The PDK used here is ASAP7 with modified .lib files: the timing, capacitance and power values were changed, while the .lef, .gds and wire RC files are unchanged. All results below are for the modified .lib, and differ from what the original PDK gives.

==> config.mk <==
export PLATFORM = asap7
export DESIGN_NAME = mem_port_arbiter
export DESIGN_NICKNAME = d
export VERILOG_FILES = /design/src/rtl/mem_port_arbiter.sv
export SDC_FILE = /design/constraint.sdc
export NUM_CORES = 1
export LEC_CHECK = 0
export ABC_CLOCK_PERIOD_IN_PS = 260
export BC_NLDM_LIB_FILES = /design/modified/asap7sc7p5t_AO_RVT_FF_nldm_211120.lib /design/modified/asap7sc7p5t_INVBUF_RVT_FF_nldm_220122.lib /design/modified/asap7sc7p5t_OA_RVT_FF_nldm_211120.lib /design/modified/asap7sc7p5t_SIMPLE_RVT_FF_nldm_211120.lib /design/modified/asap7sc7p5t_SEQ_RVT_FF_nldm_220123.lib
export BUFFER_PORTS_ARGS = -buffer_cell BUFx2_ASAP7_75t_R
export CAP_MARGIN = 25
export CORE_MARGIN = 1
export CORE_UTILIZATION = 43
export CORNER = BC
export CTS_CLUSTER_SIZE = 20
export DETAILED_ROUTE_END_ITERATION = 7
export GPL_TIMING_DRIVEN = 0
export HOLD_SLACK_MARGIN = 6.0
export PLACE_DENSITY = 0.79
export SETUP_SLACK_MARGIN = 40.0
export SKIP_LAST_GASP = 1
export SYNTH_ARGS = -nofsm -noshare
export SYNTH_HDL_FRONTEND = slang
export SYNTH_SLANG_ARGS = --single-unit
==> constraint.sdc <==
# times in ps, capacitances in fF
create_clock -name clk -period 260 [get_ports clk]
set_clock_uncertainty 20 [all_clocks]
set_input_delay 13 -clock clk [delete_from_list [all_inputs] [get_ports clk]]
set_output_delay 13 -clock clk [all_outputs]
set_load 0.5 [all_outputs]
==> src/rtl/mem_port_arbiter.sv <==
// Single-port memory arbiter: one transaction at a time among 2**N requesters.
// Define ARB_ROUND_ROBIN_EN for rotating priority; otherwise highest index wins.
module mem_port_arbiter #(
    parameter int N  = 2,
    parameter int AW = 32,
    parameter int DW = 32
) (
    input  logic                 clk,
    input  logic                 rstn,
    input  logic [2**N-1:0]      req,
    input  logic [2**N-1:0]      req_we,
    input  logic [(2**N)*AW-1:0] req_addr,
    input  logic [(2**N)*DW-1:0] req_wdata,
    output logic [2**N-1:0]      done,
    output logic [DW-1:0]        rdata,
    output logic [N-1:0]         owner,
    output logic                 busy,
    output logic                 mem_valid,
    input  logic                 mem_ready,
    output logic                 mem_we,
    output logic [AW-1:0]        mem_addr,
    output logic [DW-1:0]        mem_wdata,
    input  logic [DW-1:0]        mem_rdata
);
    localparam int NR = 2**N;

    typedef enum logic [1:0] {IDLE, BUSY, DONE} state_t;
    state_t state_reg, state_next;

    logic [AW-1:0] addr_arr  [NR];
    logic [DW-1:0] wdata_arr [NR];
    logic [NR-1:0] owner_onehot;
    logic [N-1:0]  owner_reg;
    logic          mem_we_reg;
    logic [AW-1:0] mem_addr_reg;
    logic [DW-1:0] mem_wdata_reg;
    logic [DW-1:0] rdata_reg;
    logic [N-1:0]  win;
    logic          win_valid;
    logic          grant;

    generate
        for (genvar gi = 0; gi < NR; gi++) begin : g_req
            assign addr_arr[gi]     = req_addr[gi*AW +: AW];
            assign wdata_arr[gi]    = req_wdata[gi*DW +: DW];
            assign owner_onehot[gi] = (owner_reg == N'(gi));
        end
    endgenerate

`ifdef ARB_ROUND_ROBIN_EN
    logic [N-1:0] last_reg;
    logic [N-1:0] cand;

    // Scan from farthest to nearest so the requester right after last_reg wins.
    always_comb begin
        win       = '0;
        win_valid = 1'b0;
        cand      = '0;
        for (int off = NR; off >= 1; off--) begin
            cand = last_reg + N'(off);
            if (req[cand]) begin
                win       = cand;
                win_valid = 1'b1;
            end
        end
    end
`else
    // Ascending scan: the highest set index is assigned last and wins.
    always_comb begin
        win       = '0;
        win_valid = 1'b0;
        for (int i = 0; i < NR; i++) begin
            if (req[i]) begin
                win       = N'(i);
                win_valid = 1'b1;
            end
        end
    end
`endif

    assign grant = (state_reg == IDLE) && win_valid;

    always_ff @(posedge clk or negedge rstn) begin
        if (!rstn) state_reg <= IDLE;
        else       state_reg <= state_next;
    end

    always_comb begin
        state_next = state_reg;
        case (state_reg)
            IDLE:    if (win_valid) state_next = BUSY;
            BUSY:    if (mem_ready) state_next = DONE;
            DONE:    state_next = IDLE;
            default: state_next = IDLE;
        endcase
    end

    // Outputs decode only registered state, never req or mem_ready.
    always_comb begin
        mem_valid = 1'b0;
        busy      = 1'b0;
        done      = '0;
        case (state_reg)
            BUSY: begin
                mem_valid = 1'b1;
                busy      = 1'b1;
            end
            DONE: begin
                busy = 1'b1;
                done = owner_onehot;
            end
            default: ;
        endcase
    end

    always_ff @(posedge clk or negedge rstn) begin
        if (!rstn) begin
            owner_reg     <= '0;
            mem_we_reg    <= 1'b0;
            mem_addr_reg  <= '0;
            mem_wdata_reg <= '0;
            rdata_reg     <= '0;
`ifdef ARB_ROUND_ROBIN_EN
            last_reg      <= '1;
`endif
        end else begin
            if (grant) begin
                owner_reg     <= win;
                mem_we_reg    <= req_we[win];
                mem_addr_reg  <= addr_arr[win];
                mem_wdata_reg <= wdata_arr[win];
`ifdef ARB_ROUND_ROBIN_EN
                last_reg      <= win;
`endif
            end
            if (state_reg == BUSY && mem_ready) begin
                rdata_reg <= mem_rdata;
            end
        end
    end

    assign owner     = owner_reg;
    assign mem_we    = mem_we_reg;
    assign mem_addr  = mem_addr_reg;
    assign mem_wdata = mem_wdata_reg;
    assign rdata     = rdata_reg;

endmodule

==> asap7_excerpts/config.mk <==
# From asap7/config.mk (excerpt)
# The design's config.mk overrides what is set with ?=.
export DONT_USE_CELLS          = *x1p*_ASAP7* *xp*_ASAP7*
export DONT_USE_CELLS          += SDF* ICG*
export IO_PLACER_H             ?= M4
export IO_PLACER_V             ?= M5
export MIN_ROUTING_LAYER       ?= M2
export MIN_CLK_ROUTING_LAYER   ?= M4
export MAX_ROUTING_LAYER       ?= M7
==> asap7_excerpts/tech.lef <==
# From asap7/lef/asap7_tech_1x_201209.lef (excerpt)
LAYER M2
  TYPE ROUTING ;
  DIRECTION HORIZONTAL ;
  WIDTH 0.018 ;
  PITCH 0.045 0.036 ;
END M2
LAYER M3
  TYPE ROUTING ;
  DIRECTION VERTICAL ;
  PITCH 0.036 ;
  WIDTH 0.018 ;
END M3
LAYER M4
  TYPE ROUTING ;
  DIRECTION HORIZONTAL ;
  PITCH 0.048 ;
  WIDTH 0.024 ;
END M4
LAYER M5
  TYPE ROUTING ;
  DIRECTION VERTICAL ;
  PITCH 0.048 ;
  WIDTH 0.024 ;
END M5
LAYER M6
  TYPE ROUTING ;
  DIRECTION HORIZONTAL ;
  PITCH 0.064 ;
  WIDTH 0.032 ;
END M6
LAYER M7
  TYPE ROUTING ;
  DIRECTION VERTICAL ;
  PITCH 0.064 ;
  WIDTH 0.032 ;
  TYPE ROUTING ;
  DIRECTION VERTICAL ;
END M7
# From asap7/lef/asap7sc7p5t_28_R_1x_220121a.lef (excerpt)
SITE asap7sc7p5t
  CLASS CORE ;
  SIZE 0.054 BY 0.270 ;
END asap7sc7p5t
==> asap7_excerpts/setRC.tcl <==
# From asap7/setRC.tcl (excerpt)
# kohm/um and fF/um, for estimates until the routed wires are extracted.
set_layer_rc -layer M2 -resistance 4.62311E-02 -capacitance 1.84542E-01
set_layer_rc -layer M3 -resistance 3.63251E-02 -capacitance 1.53955E-01
set_layer_rc -layer M4 -resistance 2.03083E-02 -capacitance 1.89434E-01
set_layer_rc -layer M5 -resistance 1.93005E-02 -capacitance 1.71593E-01
set_layer_rc -layer M6 -resistance 1.18619E-02 -capacitance 1.76146E-01
set_layer_rc -layer M7 -resistance 1.25311E-02 -capacitance 1.47030E-01
set_wire_rc -signal -resistance 3.23151E-02 -capacitance 1.73323E-01
set_wire_rc -clock -resistance 5.13971E-02 -capacitance 1.44549E-01
==> asap7_excerpts/modified/cells.lib <==
/* modified .lib: these are not the original PDK's values */
/* An excerpt, not the whole library; the values are the modified ones that the flow read. Cells:
   for some kinds of gate, the type with the most total area after synthesis of the first run. It
   also covers part of the worst setup path after layout of the first run. Some of that path's arcs
   have their delay table, with only the index points near the path's slews and loads. Further
   tables are examples, with their first few index points only. All files have the units and
   conditions of the first. Other cells, attributes and tables are omitted. */
/* /design/modified/asap7sc7p5t_AO_RVT_FF_nldm_211120.lib (modified) */
library (asap7sc7p5t_AO_RVT_FF_nldm_211120) {
  delay_model : table_lookup;
  capacitive_load_unit (1,ff);
  leakage_power_unit : "1pW";
  time_unit : "1ps";
  voltage_unit : "1V";
  input_threshold_pct_fall : 50;
  input_threshold_pct_rise : 50;
  nom_voltage : 0.77;
  output_threshold_pct_fall : 50;
  output_threshold_pct_rise : 50;
  slew_lower_threshold_pct_fall : 10;
  slew_lower_threshold_pct_rise : 10;
  slew_upper_threshold_pct_fall : 90;
  slew_upper_threshold_pct_rise : 90;
  lu_table_template (delay_template_7x7_x1) {
    variable_1 : input_net_transition;
    variable_2 : total_output_net_capacitance;
  }
  power_lut_template (power_template_7x7_x1) {
    variable_1 : input_transition_time;
    variable_2 : total_output_net_capacitance;
  }
  cell (AO21x1_ASAP7_75t_R) {
    area : 0.08748;
    leakage_power () {
      value : 81.1949;
    }
    pin (Y) {
      direction : output;
      function : "(A1 * A2) + (B)";
      timing () {
        related_pin : "A1";
        timing_sense : positive_unate;
        timing_type : combinational;
        cell_rise (delay_template_7x7_x1) {
          index_1 ("5, 10, 20");
          index_2 ("0.72, 1.44, 2.88");
          values ( \
            "14.8897, 17.6365, 22.5565", \
            "15.9499, 18.7012, 23.6146", \
            "17.7052, 20.5068, 25.4726" \
          );
        }
      }
      internal_power () {
        related_pin : "B";
        when : "(!A1 * !A2)";
        rise_power (power_template_7x7_x1) {
          index_1 ("5, 10");
          index_2 ("0.72, 1.44, 2.88");
          values ( \
            "0.125809, 0.131727, 0.13686", \
            "0.119768, 0.124638, 0.129951" \
          );
        }
      }
    }
    pin (A1) {
      direction : input;
      capacitance : 0.657208;
      rise_capacitance : 0.657208;
      fall_capacitance : 0.648293;
    }
    pin (A2) {
      direction : input;
      capacitance : 0.672223;
      rise_capacitance : 0.672223;
      fall_capacitance : 0.672041;
    }
    pin (B) {
      direction : input;
      capacitance : 0.672531;
      rise_capacitance : 0.664427;
      fall_capacitance : 0.672531;
    }
  }
}
/* /design/modified/asap7sc7p5t_INVBUF_RVT_FF_nldm_220122.lib (modified) */
library (asap7sc7p5t_INVBUF_RVT_FF_nldm_211120) {
  lu_table_template (delay_template_7x7_x1) {
    variable_1 : input_net_transition;
    variable_2 : total_output_net_capacitance;
  }
  power_lut_template (power_template_7x7_x1) {
    variable_1 : input_transition_time;
    variable_2 : total_output_net_capacitance;
  }
  cell (BUFx2_ASAP7_75t_R) {
    area : 0.0729;
    leakage_power () {
      value : 89.588;
    }
    pin (Y) {
      direction : output;
      function : "A";
    }
    pin (A) {
      direction : input;
      capacitance : 0.623205;
      rise_capacitance : 0.623205;
      fall_capacitance : 0.622842;
    }
  }
  cell (BUFx3_ASAP7_75t_R) {
    area : 0.08748;
    pin (Y) {
      direction : output;
      function : "A";
      timing () {
        related_pin : "A";
        timing_sense : positive_unate;
        timing_type : combinational;
        cell_rise (delay_template_7x7_x1) {
          index_1 ("20, 40");
          index_2 ("1.44, 2.88");
          values ( \
            "18.3576, 20.2942", \
            "22.5005, 24.5091" \
          );
        }
      }
    }
    pin (A) {
      direction : input;
      capacitance : 0.748994;
      rise_capacitance : 0.748835;
      fall_capacitance : 0.748994;
    }
  }
  cell (INVx1_ASAP7_75t_R) {
    area : 0.04374;
    leakage_power () {
      value : 32.6162;
    }
    pin (Y) {
      direction : output;
      function : "!A";
      timing () {
        related_pin : "A";
        timing_sense : negative_unate;
        timing_type : combinational;
        cell_rise (delay_template_7x7_x1) {
          index_1 ("20, 40, 80");
          index_2 ("1.44, 2.88");
          values ( \
            "14.3277, 19.9321", \
            "19.0789, 26.5865", \
            "25.7798, 35.7876" \
          );
        }
      }
      internal_power () {
        related_pin : "A";
        rise_power (power_template_7x7_x1) {
          index_1 ("5, 10, 20");
          index_2 ("0.72, 1.44");
          values ( \
            "0.12333, 0.127019", \
            "0.118746, 0.120966", \
            "0.120347, 0.121214" \
          );
        }
      }
    }
    pin (A) {
      direction : input;
      capacitance : 0.608507;
      rise_capacitance : 0.608473;
      fall_capacitance : 0.608507;
    }
  }
}
/* /design/modified/asap7sc7p5t_OA_RVT_FF_nldm_211120.lib (modified) */
library (asap7sc7p5t_OA_RVT_FF_nldm_211120) {
  lu_table_template (delay_template_7x7_x1) {
    variable_1 : input_net_transition;
    variable_2 : total_output_net_capacitance;
  }
  cell (OA21x2_ASAP7_75t_R) {
    area : 0.10206;
    leakage_power () {
      value : 103.002;
    }
    pin (Y) {
      direction : output;
      function : "(A1 * B) + (A2 * B)";
      timing () {
        related_pin : "A1";
        timing_sense : positive_unate;
        timing_type : combinational;
        cell_rise (delay_template_7x7_x1) {
          index_1 ("5, 10");
          index_2 ("1.44, 2.88");
          values ( \
            "19.2517, 22.3666", \
            "21.0506, 24.1662" \
          );
        }
      }
    }
    pin (A1) {
      direction : input;
      capacitance : 0.667826;
      rise_capacitance : 0.65893;
      fall_capacitance : 0.667826;
    }
    pin (A2) {
      direction : input;
      capacitance : 0.700369;
      rise_capacitance : 0.700369;
      fall_capacitance : 0.700295;
    }
    pin (B) {
      direction : input;
      capacitance : 0.687227;
      rise_capacitance : 0.687227;
      fall_capacitance : 0.679592;
    }
  }
}
/* /design/modified/asap7sc7p5t_SIMPLE_RVT_FF_nldm_211120.lib (modified) */
library (asap7sc7p5t_SIMPLE_RVT_FF_nldm_250407) {
  lu_table_template (delay_template_7x7) {
    variable_1 : input_net_transition;
    variable_2 : total_output_net_capacitance;
  }
  cell (AND2x4_ASAP7_75t_R) {
    area : 0.1458;
    pin (Y) {
      direction : output;
      function : "(A * B)";
      timing () {
        related_pin : "A";
        timing_sense : positive_unate;
        timing_type : combinational;
        cell_rise (delay_template_7x7) {
          index_1 ("20, 40");
          index_2 ("2.88, 5.76");
          values ( \
            "26.2632, 30.1846", \
            "30.0504, 34.0481" \
          );
        }
      }
    }
    pin (A) {
      direction : input;
      capacitance : 0.891349;
      rise_capacitance : 0.891349;
      fall_capacitance : 0.873487;
    }
    pin (B) {
      direction : input;
      capacitance : 0.858967;
      rise_capacitance : 0.857442;
      fall_capacitance : 0.858967;
    }
  }
  cell (AND3x1_ASAP7_75t_R) {
    area : 0.08748;
    cell_leakage_power : 36.7549;
    leakage_power () {
      value : 36.7549;
    }
    pin (Y) {
      direction : output;
      function : "(A * B * C)";
      timing () {
        related_pin : "C";
        timing_sense : positive_unate;
        timing_type : combinational;
        cell_rise (delay_template_7x7) {
          index_1 ("10, 20, 40");
          index_2 ("1.44, 2.88");
          values ( \
            "31.8307, 38.7799", \
            "33.7141, 40.682", \
            "36.5221, 43.6084" \
          );
        }
      }
    }
    pin (A) {
      direction : input;
      capacitance : 0.516124;
      rise_capacitance : 0.515413;
      fall_capacitance : 0.516124;
    }
    pin (B) {
      direction : input;
      capacitance : 0.483833;
      rise_capacitance : 0.483833;
      fall_capacitance : 0.475008;
    }
    pin (C) {
      direction : input;
      capacitance : 0.509879;
      rise_capacitance : 0.509879;
      fall_capacitance : 0.500448;
    }
  }
  cell (NAND2x1_ASAP7_75t_R) {
    area : 0.08748;
    cell_leakage_power : 47.4648;
    leakage_power () {
      value : 47.4648;
    }
    pin (Y) {
      direction : output;
      function : "(!A) + (!B)";
      timing () {
        related_pin : "A";
        timing_sense : negative_unate;
        timing_type : combinational;
        cell_rise (delay_template_7x7) {
          index_1 ("5, 10");
          index_2 ("0.72, 1.44");
          values ( \
            "8.53043, 10.7329", \
            "10.3334, 12.549" \
          );
        }
      }
    }
    pin (A) {
      direction : input;
      capacitance : 1.11135;
      rise_capacitance : 1.11135;
      fall_capacitance : 1.07667;
    }
    pin (B) {
      direction : input;
      capacitance : 1.11297;
      rise_capacitance : 1.11131;
      fall_capacitance : 1.11297;
    }
  }
  cell (NOR2x1_ASAP7_75t_R) {
    area : 0.08748;
    cell_leakage_power : 47.2491;
    leakage_power () {
      value : 47.2491;
    }
    pin (Y) {
      direction : output;
      function : "(!A * !B)";
      timing () {
        related_pin : "A";
        timing_sense : negative_unate;
        timing_type : combinational;
        cell_rise (delay_template_7x7) {
          index_1 ("5, 10");
          index_2 ("0.72, 1.44, 2.88");
          values ( \
            "6.24663, 7.9858, 11.3874", \
            "7.36866, 9.16334, 12.5819" \
          );
        }
      }
    }
    pin (A) {
      direction : input;
      capacitance : 1.01318;
      rise_capacitance : 0.979058;
      fall_capacitance : 1.01318;
    }
    pin (B) {
      direction : input;
      capacitance : 1.0269;
      rise_capacitance : 1.0269;
      fall_capacitance : 1.02507;
    }
  }
  cell (OR4x1_ASAP7_75t_R) {
    area : 0.10206;
    cell_leakage_power : 58.0466;
    leakage_power () {
      value : 58.0466;
    }
    pin (Y) {
      direction : output;
      function : "(A) + (B) + (C) + (D)";
      timing () {
        related_pin : "A";
        timing_sense : positive_unate;
        timing_type : combinational;
        cell_rise (delay_template_7x7) {
          index_1 ("5, 10, 20");
          index_2 ("0.72, 1.44");
          values ( \
            "13.4926, 16.2785", \
            "15.4205, 18.2097", \
            "18.0779, 20.9228" \
          );
        }
      }
    }
    pin (A) {
      direction : input;
      capacitance : 0.56496;
      rise_capacitance : 0.56496;
      fall_capacitance : 0.563627;
    }
    pin (B) {
      direction : input;
      capacitance : 0.527735;
      rise_capacitance : 0.517844;
      fall_capacitance : 0.527735;
    }
    pin (C) {
      direction : input;
      capacitance : 0.526607;
      rise_capacitance : 0.515713;
      fall_capacitance : 0.526607;
    }
    pin (D) {
      direction : input;
      capacitance : 0.542181;
      rise_capacitance : 0.530336;
      fall_capacitance : 0.542181;
    }
  }
  cell (TIEHIx1_ASAP7_75t_R) {
    area : 0.04374;
    cell_leakage_power : 0.553501;
    leakage_power () {
      value : 0.553501;
    }
    pin (H) {
      direction : output;
      function : "1";
    }
  }
}
/* /design/modified/asap7sc7p5t_SEQ_RVT_FF_nldm_220123.lib (modified) */
library (asap7sc7p5t_SEQ_RVT_FF_nldm_220123) {
  lu_table_template (delay_template_7x7) {
    variable_1 : input_net_transition;
    variable_2 : total_output_net_capacitance;
  }
  power_lut_template (passive_power_template_7x1) {
    variable_1 : input_transition_time;
  }
  cell (DFFASRHQNx1_ASAP7_75t_R) {
    area : 0.37908;
    leakage_power () {
      value : 120.123;
    }
    pin (QN) {
      direction : output;
      function : "IQN";
      timing () {
        related_pin : "CLK";
        timing_sense : non_unate;
        timing_type : rising_edge;
        cell_fall (delay_template_7x7) {
          index_1 ("20, 40");
          index_2 ("2.88, 5.76");
          values ( \
            "67.4508, 80.1636", \
            "72.9124, 85.6355" \
          );
        }
      }
    }
    pin (CLK) {
      direction : input;
      capacitance : 0.483026;
      rise_capacitance : 0.483026;
      fall_capacitance : 0.48284;
      internal_power () {
        when : "(!D * !RESETN * !SETN * !QN)";
        rise_power (passive_power_template_7x1) {
          index_1 ("5, 10, 20");
          values ( \
            "0.418125, 0.412075, 0.406215" \
          );
        }
      }
    }
    pin (D) {
      direction : input;
      capacitance : 0.598492;
      rise_capacitance : 0.598492;
      fall_capacitance : 0.595691;
    }
    pin (RESETN) {
      direction : input;
      capacitance : 0.770793;
      rise_capacitance : 0.770793;
      fall_capacitance : 0.768291;
    }
    pin (SETN) {
      direction : input;
      capacitance : 1.11788;
      rise_capacitance : 1.11563;
      fall_capacitance : 1.11788;
    }
    ff (IQN,IQNN) {
      clear : "!SETN";
      clocked_on : "CLK";
      next_state : "!D";
      preset : "!RESETN";
    }
  }
}
The following results are with the modified .lib, not the original.
== Cells and area after synthesis of the first run, for the excerpt's cell types ==
{| class="wikitable"
|+ Cells by type
! cell type !! count !! area (µm²)
|-
| DFFASRHQNx1 || 101 || 38.287
|-
| AO21x1 || 163 || 14.259
|-
| INVx1 || 128 || 5.599
|-
| BUFx2 || 62 || 4.520
|-
| OA21x2 || 42 || 4.287
|-
| AND3x1 || 44 || 3.849
|-
| NOR2x1 || 33 || 2.887
|-
| BUFx3 || 6 || 0.525
|-
| OR4x1 || 2 || 0.204
|-
| AND2x4 || 1 || 0.146
|-
| NAND2x1 || 1 || 0.087
|-
| TIEHIx1 || 1 || 0.044
|-
| other types (14) || 198 || 23.634
|-
| all cells || 782 || 98.328
|}

== Worst setup path after layout of the first run, arc by arc ==
Loads are pin plus wire capacitance. Wire resistance can move a delay away from a plain table lookup.

* Kind: register to output
* Clock arrival at the launching flip-flop: 58.3 ps

{| class="wikitable"
|+ Arcs
! cell type !! timing arc !! edge in and out !! wire delay to the input (ps) !! input transition (ps) !! load capacitance (fF) !! arc delay (ps) !! arrival at the output (ps)
|-
| DFFASRHQNx1 || CLK -> QN || rise -> fall || 0.0 || 24.5 || 4.53 || 75.5 || 133.7
|-
| INVx1 || A -> Y || fall -> rise || 0.9 || 48.9 || 1.62 || 21.6 || 156.2
|-
| AND2x4 || A -> Y || rise -> rise || 0.1 || 26.4 || 3.62 || 28.3 || 184.6
|-
| AND3x1 || C -> Y || rise -> rise || 0.5 || 15.4 || 1.45 || 32.8 || 217.9
|-
| BUFx3 || A -> Y || rise -> rise || 0.3 || 22.2 || 0.71 || 17.8 || 235.9
|}

* Arrival: 236.0 ps
* Data required time: 227.0 ps
* Slack: -9.0 ps

The following results are with the modified .lib, not the original.
==> results of run 1 <==
-- where the power goes --
part           switching [mW]  internal [mW]
sequential              0.189           1.31
clock                   0.206          0.132
combinational            1.08           1.57
-- cells in the mapped netlist, drive strengths merged (2+ instances only) --
cell type,count
NOR2,33
OR4,2
BUF,74
AOI21,25
OA21,42
AO32,25
OA211,27
INV,130
OAI21,27
AO221,40
AO21,163
DFFASRHQN,101
AND3,44
AND2,44
-- logic make-up (layout without fill, tap and decap cells) --
kind of cell	count (synthesis)	count (layout)
buf+inv	204	1266
simple gates	126	128
compound gates	350	350
other cells	1	101
flops	101	101
-- worst max-delay path: stages, from the launching register on --
cell and delay [ps]:
DFFASRHQNx1 75, INVx1 22, AND2x4 28, AND3x1 33
BUFx3 18
-- metrics by stage --
stage,setup TNS [ps],hold slack (ps),std cells,setup WS [ps]
after global placement,-377,9.85,1395,-19.8
after floorplan,0,-29.3,882,0.00289
final,-123,3.72,2056,-8.98
after detailed placement,-358,-2.65,1397,-19.1
after global routing,-265,6.04,2056,-16.5
after CTS,-45.1,-32.6,1712,-3.82
-- worst paths after layout --
path	start	to	slack, ps	cells past startpoint
hold / removal	rstn	rdata[8]	4	6
min in group clk	req_addr[30]	mem_addr[30]	9	5
max in group asynchronous	rstn	state_reg[0]	98	8
setup / recovery	state_reg[1]	done[0]	-9	4
setup reg to reg	state_reg[1]	mem_wdata[1]	-8	6
hold reg to reg	rdata[31]	rdata[31]	45	2
-- routing by layer --
layer / vias up / share of wire
M7: - / 0
M6: 0 / 0
M5: 0 / 0.081
M4: 365 / 0.15
M3: 1739 / 0.51
M2: 7182 / 0.26
M1: 4921 / -
-- repair_timing --
item,4_1_cts,5_1_grt
pin swaps,25,25
cloned,4,8
gates resized for setup,35,46
hold endpoints to repair,174,97
endpoints found under the setup margin,107,107
setup buffers,10,5
hold buffers,286,331
-- final cells by class --
| class | count | share of cell area |
|---|---|---|
| multi-input combinational | 478 | 0.258 |
| sequential | 101 | 0.204 |
| tie | 101 | 0.0235 |
| tap | 110 | 0.0171 |
| buffer | 74 | 0.0415 |
| inverter | 130 | 0.0305 |
| timing repair buffer | 1047 | 0.418 |
| clock inverter | 5 | 0.00233 |
| clock buffer | 10 | 0.00582 |
==> flow_metrics.env, run 1 <==
export IMPL_synthCells=782
export IMPL_gp_congestion=0.583
export IMPL_wl_m2_mm=1.30
export IMPL_regArea_um2=38.3
export IMPL_clkSinkCount=101
export IMPL_core_um2=224
export IMPL_cts_tree="done"
export IMPL_drv_cap=0
export IMPL_synthFlopType="DFFASRHQNx1"
export IMPL_synth_seq_area_share=0.389
export IMPL_final_cell_mix="1063 x BUFx2, 163 x AO21x1, 127 x INVx1"
export IMPL_setup_violations=28
export IMPL_hold_path_class="in -> async"
export IMPL_cp_arrival_ps=236
export IMPL_die_y_um=17.1
export IMPL_yosys_warnings=1
export IMPL_fin_util=0.840
export IMPL_worstPathRequired_ps=227
export IMPL_synth_xor_area_frac=0
export IMPL_clk_latency_ps=58
export IMPL_cts_buffer_depth=2
export IMPL_wl_m4_um=751
export IMPL_clockRootBuffer="BUFx4"
export IMPL_use_m4=0.0559
export IMPL_grt_pass1_wl_mm=5.61
export IMPL_ys_ff_latch=101
export IMPL_dr_wl_m3_mm=2.52
export IMPL_final_antenna_net_count=0
export IMPL_failed_checks="setup timing"
export IMPL_die_w_um=17.1
export IMPL_yosys_area_share_adder=0
export IMPL_fin_crit_sh=1.03
export IMPL_worstSetupStartpointType="flop"
export IMPL_initial_utilization=0.439
export IMPL_drive_gt1_frac=0.656
export IMPL_fmax_mhz=3720
export IMPL_synth_comb_area_leader="compound AO/OA/AOI/OAI gates"
export IMPL_die_area_um2=293
export IMPL_io_pins=404
export IMPL_synth_cell_area_um2=98.3
export IMPL_routedWlPerCell_um=2.42
export IMPL_multi_input_area_um2=48.5
export IMPL_drc=0
export IMPL_crit_fanout=6
export IMPL_syn_avg_cell_area_um2=0.126
export IMPL_rows=55
export IMPL_synth_simple_area_share=0.113
export IMPL_crit_type="reg -> out"
export IMPL_cts_buffers=9
export IMPL_status="finished, violations left"
export IMPL_diodes=0
export IMPL_async_flop_share=1.00
export IMPL_ir_worst_vdd_uv=8850
export IMPL_p_per_area_nw_per_um2=23900
export IMPL_buffer_ports_inserted=403
export IMPL_end_kind="output pin"
export IMPL_gr_usage_m2=0.313
export IMPL_place_hpwl_mm=2.66
export IMPL_total_power_mw=4.49
export IMPL_finalMaxSlewViolations=0
export IMPL_fin_area_um2=188
export IMPL_yosys_top_cells_area="DFFASRHQNx1 39%, AO21x1 15%, AO221x1 5.9%"
export IMPL_rsz0062_at_grt="yes"
export IMPL_synth_compound_area_frac=0.376
export IMPL_first_pass_iters=4
export IMPL_grt_pass1_vias=11000
export IMPL_maxSlewHeadroom=0.599
export IMPL_grt_max_degree=42
export IMPL_drt_initial_drc_count=334
export IMPL_grt_use_m3=0.287
export IMPL_dpl_cell_area_um2=136
export IMPL_area_growth_pct=91.2
export IMPL_hold_violations=0
export IMPL_synth_top_cell_area_share=0.389
export IMPL_power_static_leakage_nw=92.8
export IMPL_yosysTopAreaCell="DFFASRHQNx1"
export IMPL_layout_min_cycle_time_ps=269
export IMPL_layout_cells_most_common="BUFx2"
export IMPL_globalRouteTotalUtil=0.148
export IMPL_ys_types=26
export IMPL_worst_slew_pin_slew_ps=128
export IMPL_busiest_layer="M2"
export IMPL_clkTransAtPathRegs_ps=27
export IMPL_drt_vias_per_instance=6.91
export IMPL_grt_overflow_total=0
export IMPL_n_fill_cell=804
export IMPL_setup_slack_ps=-8.98
export IMPL_num_vias=14200
export IMPL_nNetsFinal=2241
export IMPL_htreeDepth=3
export IMPL_routed_wl_mm=4.97
Power figures use the tool's default switching activity.
==> run 2: changes to the inputs <==
--- a/config.mk
+++ b/config.mk
@@ -5,12 +5,13 @@
 export SDC_FILE = /design/constraint.sdc
 export NUM_CORES = 1
 export LEC_CHECK = 0
+export ABC_AREA = 1
 export ABC_CLOCK_PERIOD_IN_PS = 260
 export BC_NLDM_LIB_FILES = /design/modified/asap7sc7p5t_AO_RVT_FF_nldm_211120.lib /design/modified/asap7sc7p5t_INVBUF_RVT_FF_nldm_220122.lib /design/modified/asap7sc7p5t_OA_RVT_FF_nldm_211120.lib /design/modified/asap7sc7p5t_SIMPLE_RVT_FF_nldm_211120.lib /design/modified/asap7sc7p5t_SEQ_RVT_FF_nldm_220123.lib
 export BUFFER_PORTS_ARGS = -buffer_cell BUFx2_ASAP7_75t_R
 export CAP_MARGIN = 25
 export CORE_MARGIN = 1
-export CORE_UTILIZATION = 43
+export CORE_UTILIZATION = 45
 export CORNER = BC
 export CTS_CLUSTER_SIZE = 20
 export DETAILED_ROUTE_END_ITERATION = 7
The following results are with the modified .lib, not the original.
==> run 2 against run 1 <==
  * The flow finishes with violations (hold timing)
  * Setup slack gained 11 ps
  * Power grew 6.8%
  * Routed wire length rose by 11%
  * Critical path depth is 5 higher
  * First-iteration DRC count down 10%
  * Sequential power about the same
  * Die area rose by 14%
  * Flip-flop and latch count stayed put
  * Non-clock buffer count up 89
  * Maximum frequency increased by 4.4%
==> flow_metrics.env, run 2 <==
export IMPL_drt_initial_drc_count=299
export IMPL_tns_ps=0
export IMPL_cp_cell_sequence="INVx2 -> BUFx3 -> NOR2x1 -> NAND2x1 -> INVx2 -> BUFx6f -> BUFx6f -> NOR2x1 -> AO21x1"
export IMPL_die_area_um2=335
export IMPL_fmax_mhz=3880
export IMPL_gp_congestion=0.568
export IMPL_power_static_leakage_nw=113
export IMPL_hold_violations=65
export IMPL_worstSetupStartpointType="flop"
export IMPL_initial_utilization=0.454
export IMPL_status="finished, violations left"
export IMPL_grt_overflow_total=0
export IMPL_yosysMostFrequentCell="NOR2x1"
export IMPL_yosysTopAreaCell="DFFASRHQNx1"
export IMPL_synthFlopType="DFFASRHQNx1"
export IMPL_setup_slack_ps=2.38
export IMPL_grt_pass1_vias=12000
export IMPL_critPathSlowestCell="DFFASRHQNx1"
export IMPL_first_pass_iters=4
export IMPL_nNetsFinal=2525
export IMPL_rows=60
export IMPL_cts_tree="done"
export IMPL_dpl_cell_area_um2=157
export IMPL_maxSlewHeadroom=0.754
export IMPL_yosys_warnings=1
export IMPL_drc=0
export IMPL_area_growth_pct=83.7
export IMPL_worstPathRequired_ps=284
export IMPL_clkTransAtPathRegs_ps=33
export IMPL_rsz0062_at_grt="yes"
export IMPL_final_cell_mix="1149 x BUFx2, 348 x NOR2x1, 121 x OAI21x1"
export IMPL_ir_worst_vdd_uv=12200
export IMPL_globalRouteTotalUtil=0.143
export IMPL_crit_type="reg -> reg"
export IMPL_drive_gt1_frac=0.573
export IMPL_io_pins=404
export IMPL_worst_slew_pin_slew_ps=78.7
export IMPL_yosys_top_cells_area="DFFASRHQNx1 32%, NOR2x1 27%, NOR3x1 12%"
export IMPL_fin_area_um2=220
export IMPL_clk_latency_ps=61
export IMPL_cp_top_family="buffers and inverters"
export IMPL_ys_types=19
export IMPL_syn_avg_cell_area_um2=0.123
export IMPL_cts_buffers=9
export IMPL_end_kind="flop"
export IMPL_n_fill_cell=870
export IMPL_die_w_um=18.3
export IMPL_synth_top_cell_area_share=0.320
export IMPL_crit_fanout=5
export IMPL_clkSinkCount=101
export IMPL_core_um2=263
export IMPL_layout_min_cycle_time_ps=258
export IMPL_cp_arrival_ps=282
export IMPL_buffer_ports_inserted=402
export IMPL_setup_violations=0
export IMPL_grt_max_degree=50
export IMPL_htreeDepth=3
export IMPL_fin_hold_ws_ps=-44.2
export IMPL_ys_ff_latch=101
export IMPL_diodes=0
export IMPL_pre_cts_slack_ps=18.4
export IMPL_hold_path_class="in -> reg"
export IMPL_layout_cells_most_common="BUFx2"
export IMPL_yosys_top_cells_count="365 x NOR2x1, 121 x OAI21x1, 103 x INVx1"
export IMPL_grt_pass1_wl_mm=6.18
export IMPL_p_per_area_nw_per_um2=21800
export IMPL_critical_path_max_stage_delay_ps=69
export IMPL_failed_checks="hold timing"
export IMPL_num_vias=15300
export IMPL_cts_buffer_depth=2
export IMPL_final_antenna_net_count=0
export IMPL_crit_buf_inv=5
export IMPL_place_hpwl_mm=2.77
export IMPL_die_y_um=18.3
export IMPL_routedWlPerCell_um=2.34
export IMPL_synthCells=971
export IMPL_clockRootBuffer="BUFx4"
export IMPL_routed_wl_mm=5.51
export IMPL_synth_seq_area_share=0.320
export IMPL_synth_cell_area_um2=119
export IMPL_async_flop_share=1.00
export IMPL_fin_crit_sh=0.991
export IMPL_drv_cap=0
export IMPL_drt_vias_per_instance=6.50
export IMPL_finalMaxSlewViolations=0
run 2: worst paths after layout:
check | slack, ps | to | startpoint | cells after the start
min in group asynchronous | 12 | mem_addr[13] | rstn | 7
hold reg to reg | 40 | mem_wdata[10] | mem_wdata[10] | 3
hold / removal | -44 | mem_wdata[2] | req_wdata[34] | 4
setup / recovery | 2 | rdata[2] | state_reg[1] | 9
max in group asynchronous | 170 | mem_wdata[31] | rstn | 7
setup reg to reg | 2 | rdata[2] | state_reg[1] | 9
run 2: power breakdown:
part | switching [mW] | internal, mW
logic | 1.40 | 1.54
clock network | 0.254 | 0.131
registers | 0.186 | 1.28
total | 1.84 | 2.95
run 2: layer usage:
layer / vias up / track usage / wire [um]
M3: 1717 / 0.300 / 2860
M6: 2 / 0 / 1
M2: 7823 / 0.290 / 1470
M1: 5403 / - / -
M7: - / 0 / 4
M5: 6 / 0.0503 / 318
M4: 323 / 0.0610 / 852
run 2: area by class of cell:
class                      count  area [um^2]  share of cell area
buffer                        66         8.24              0.0375
tie                          101         4.42              0.0201
clock buffer                   9        0.919             0.00418
inverter                     106         4.72              0.0215
timing repair buffer        1144         85.3               0.389
multi-input combinational    697         72.3               0.329
sequential                   101         38.3               0.174
tap                          120         3.50              0.0159
clock inverter                 7         1.78             0.00810
run 2: what timing repair did:
item,4_1_cts,5_1_grt
resized for setup,72,43
hold buffers,327,393
setup buffers,4,5
gates cloned,5,6
endpoints found under the hold margin,202,97
endpoints found under the setup margin,103,106
pin swaps,1,23
run 2: tightest hold or removal path, delay by kind of cell:
family | cells | cell delay [ps]
and+or+nand+nor | 3 | 35
buffers and inverters | 1 | 12
run 2: cells by family (layout without fill, tap and decap cells):
family / count (synthesis) / count (layout) / share of synthesized area
and+or+nand+nor: 540 / 540 / 0.451
other: 1 / 101 / 0.000366
DFF: 101 / 101 / 0.320
buffers and inverters: 172 / 1332 / 0.0837
AOI/OAI and AO/OA: 157 / 157 / 0.145
run 2: stage by stage:
step | power [mW] | util | std cells | hold WS, ps
6_report | 4.79 | 0.834 | 2351 | -44.2
5_1_grt | 4.90 | 0.834 | 2351 | -46.0
4_1_cts | 4.31 | 0.713 | 1947 | -49.8
3_5_place_dp | 3.57 | 0.598 | 1595 | -8.60
3_3_place_gp | 3.55 | 0.595 | 1593 | 9.77
2_1_floorplan | 2.85 | - | 1071 | -29.3
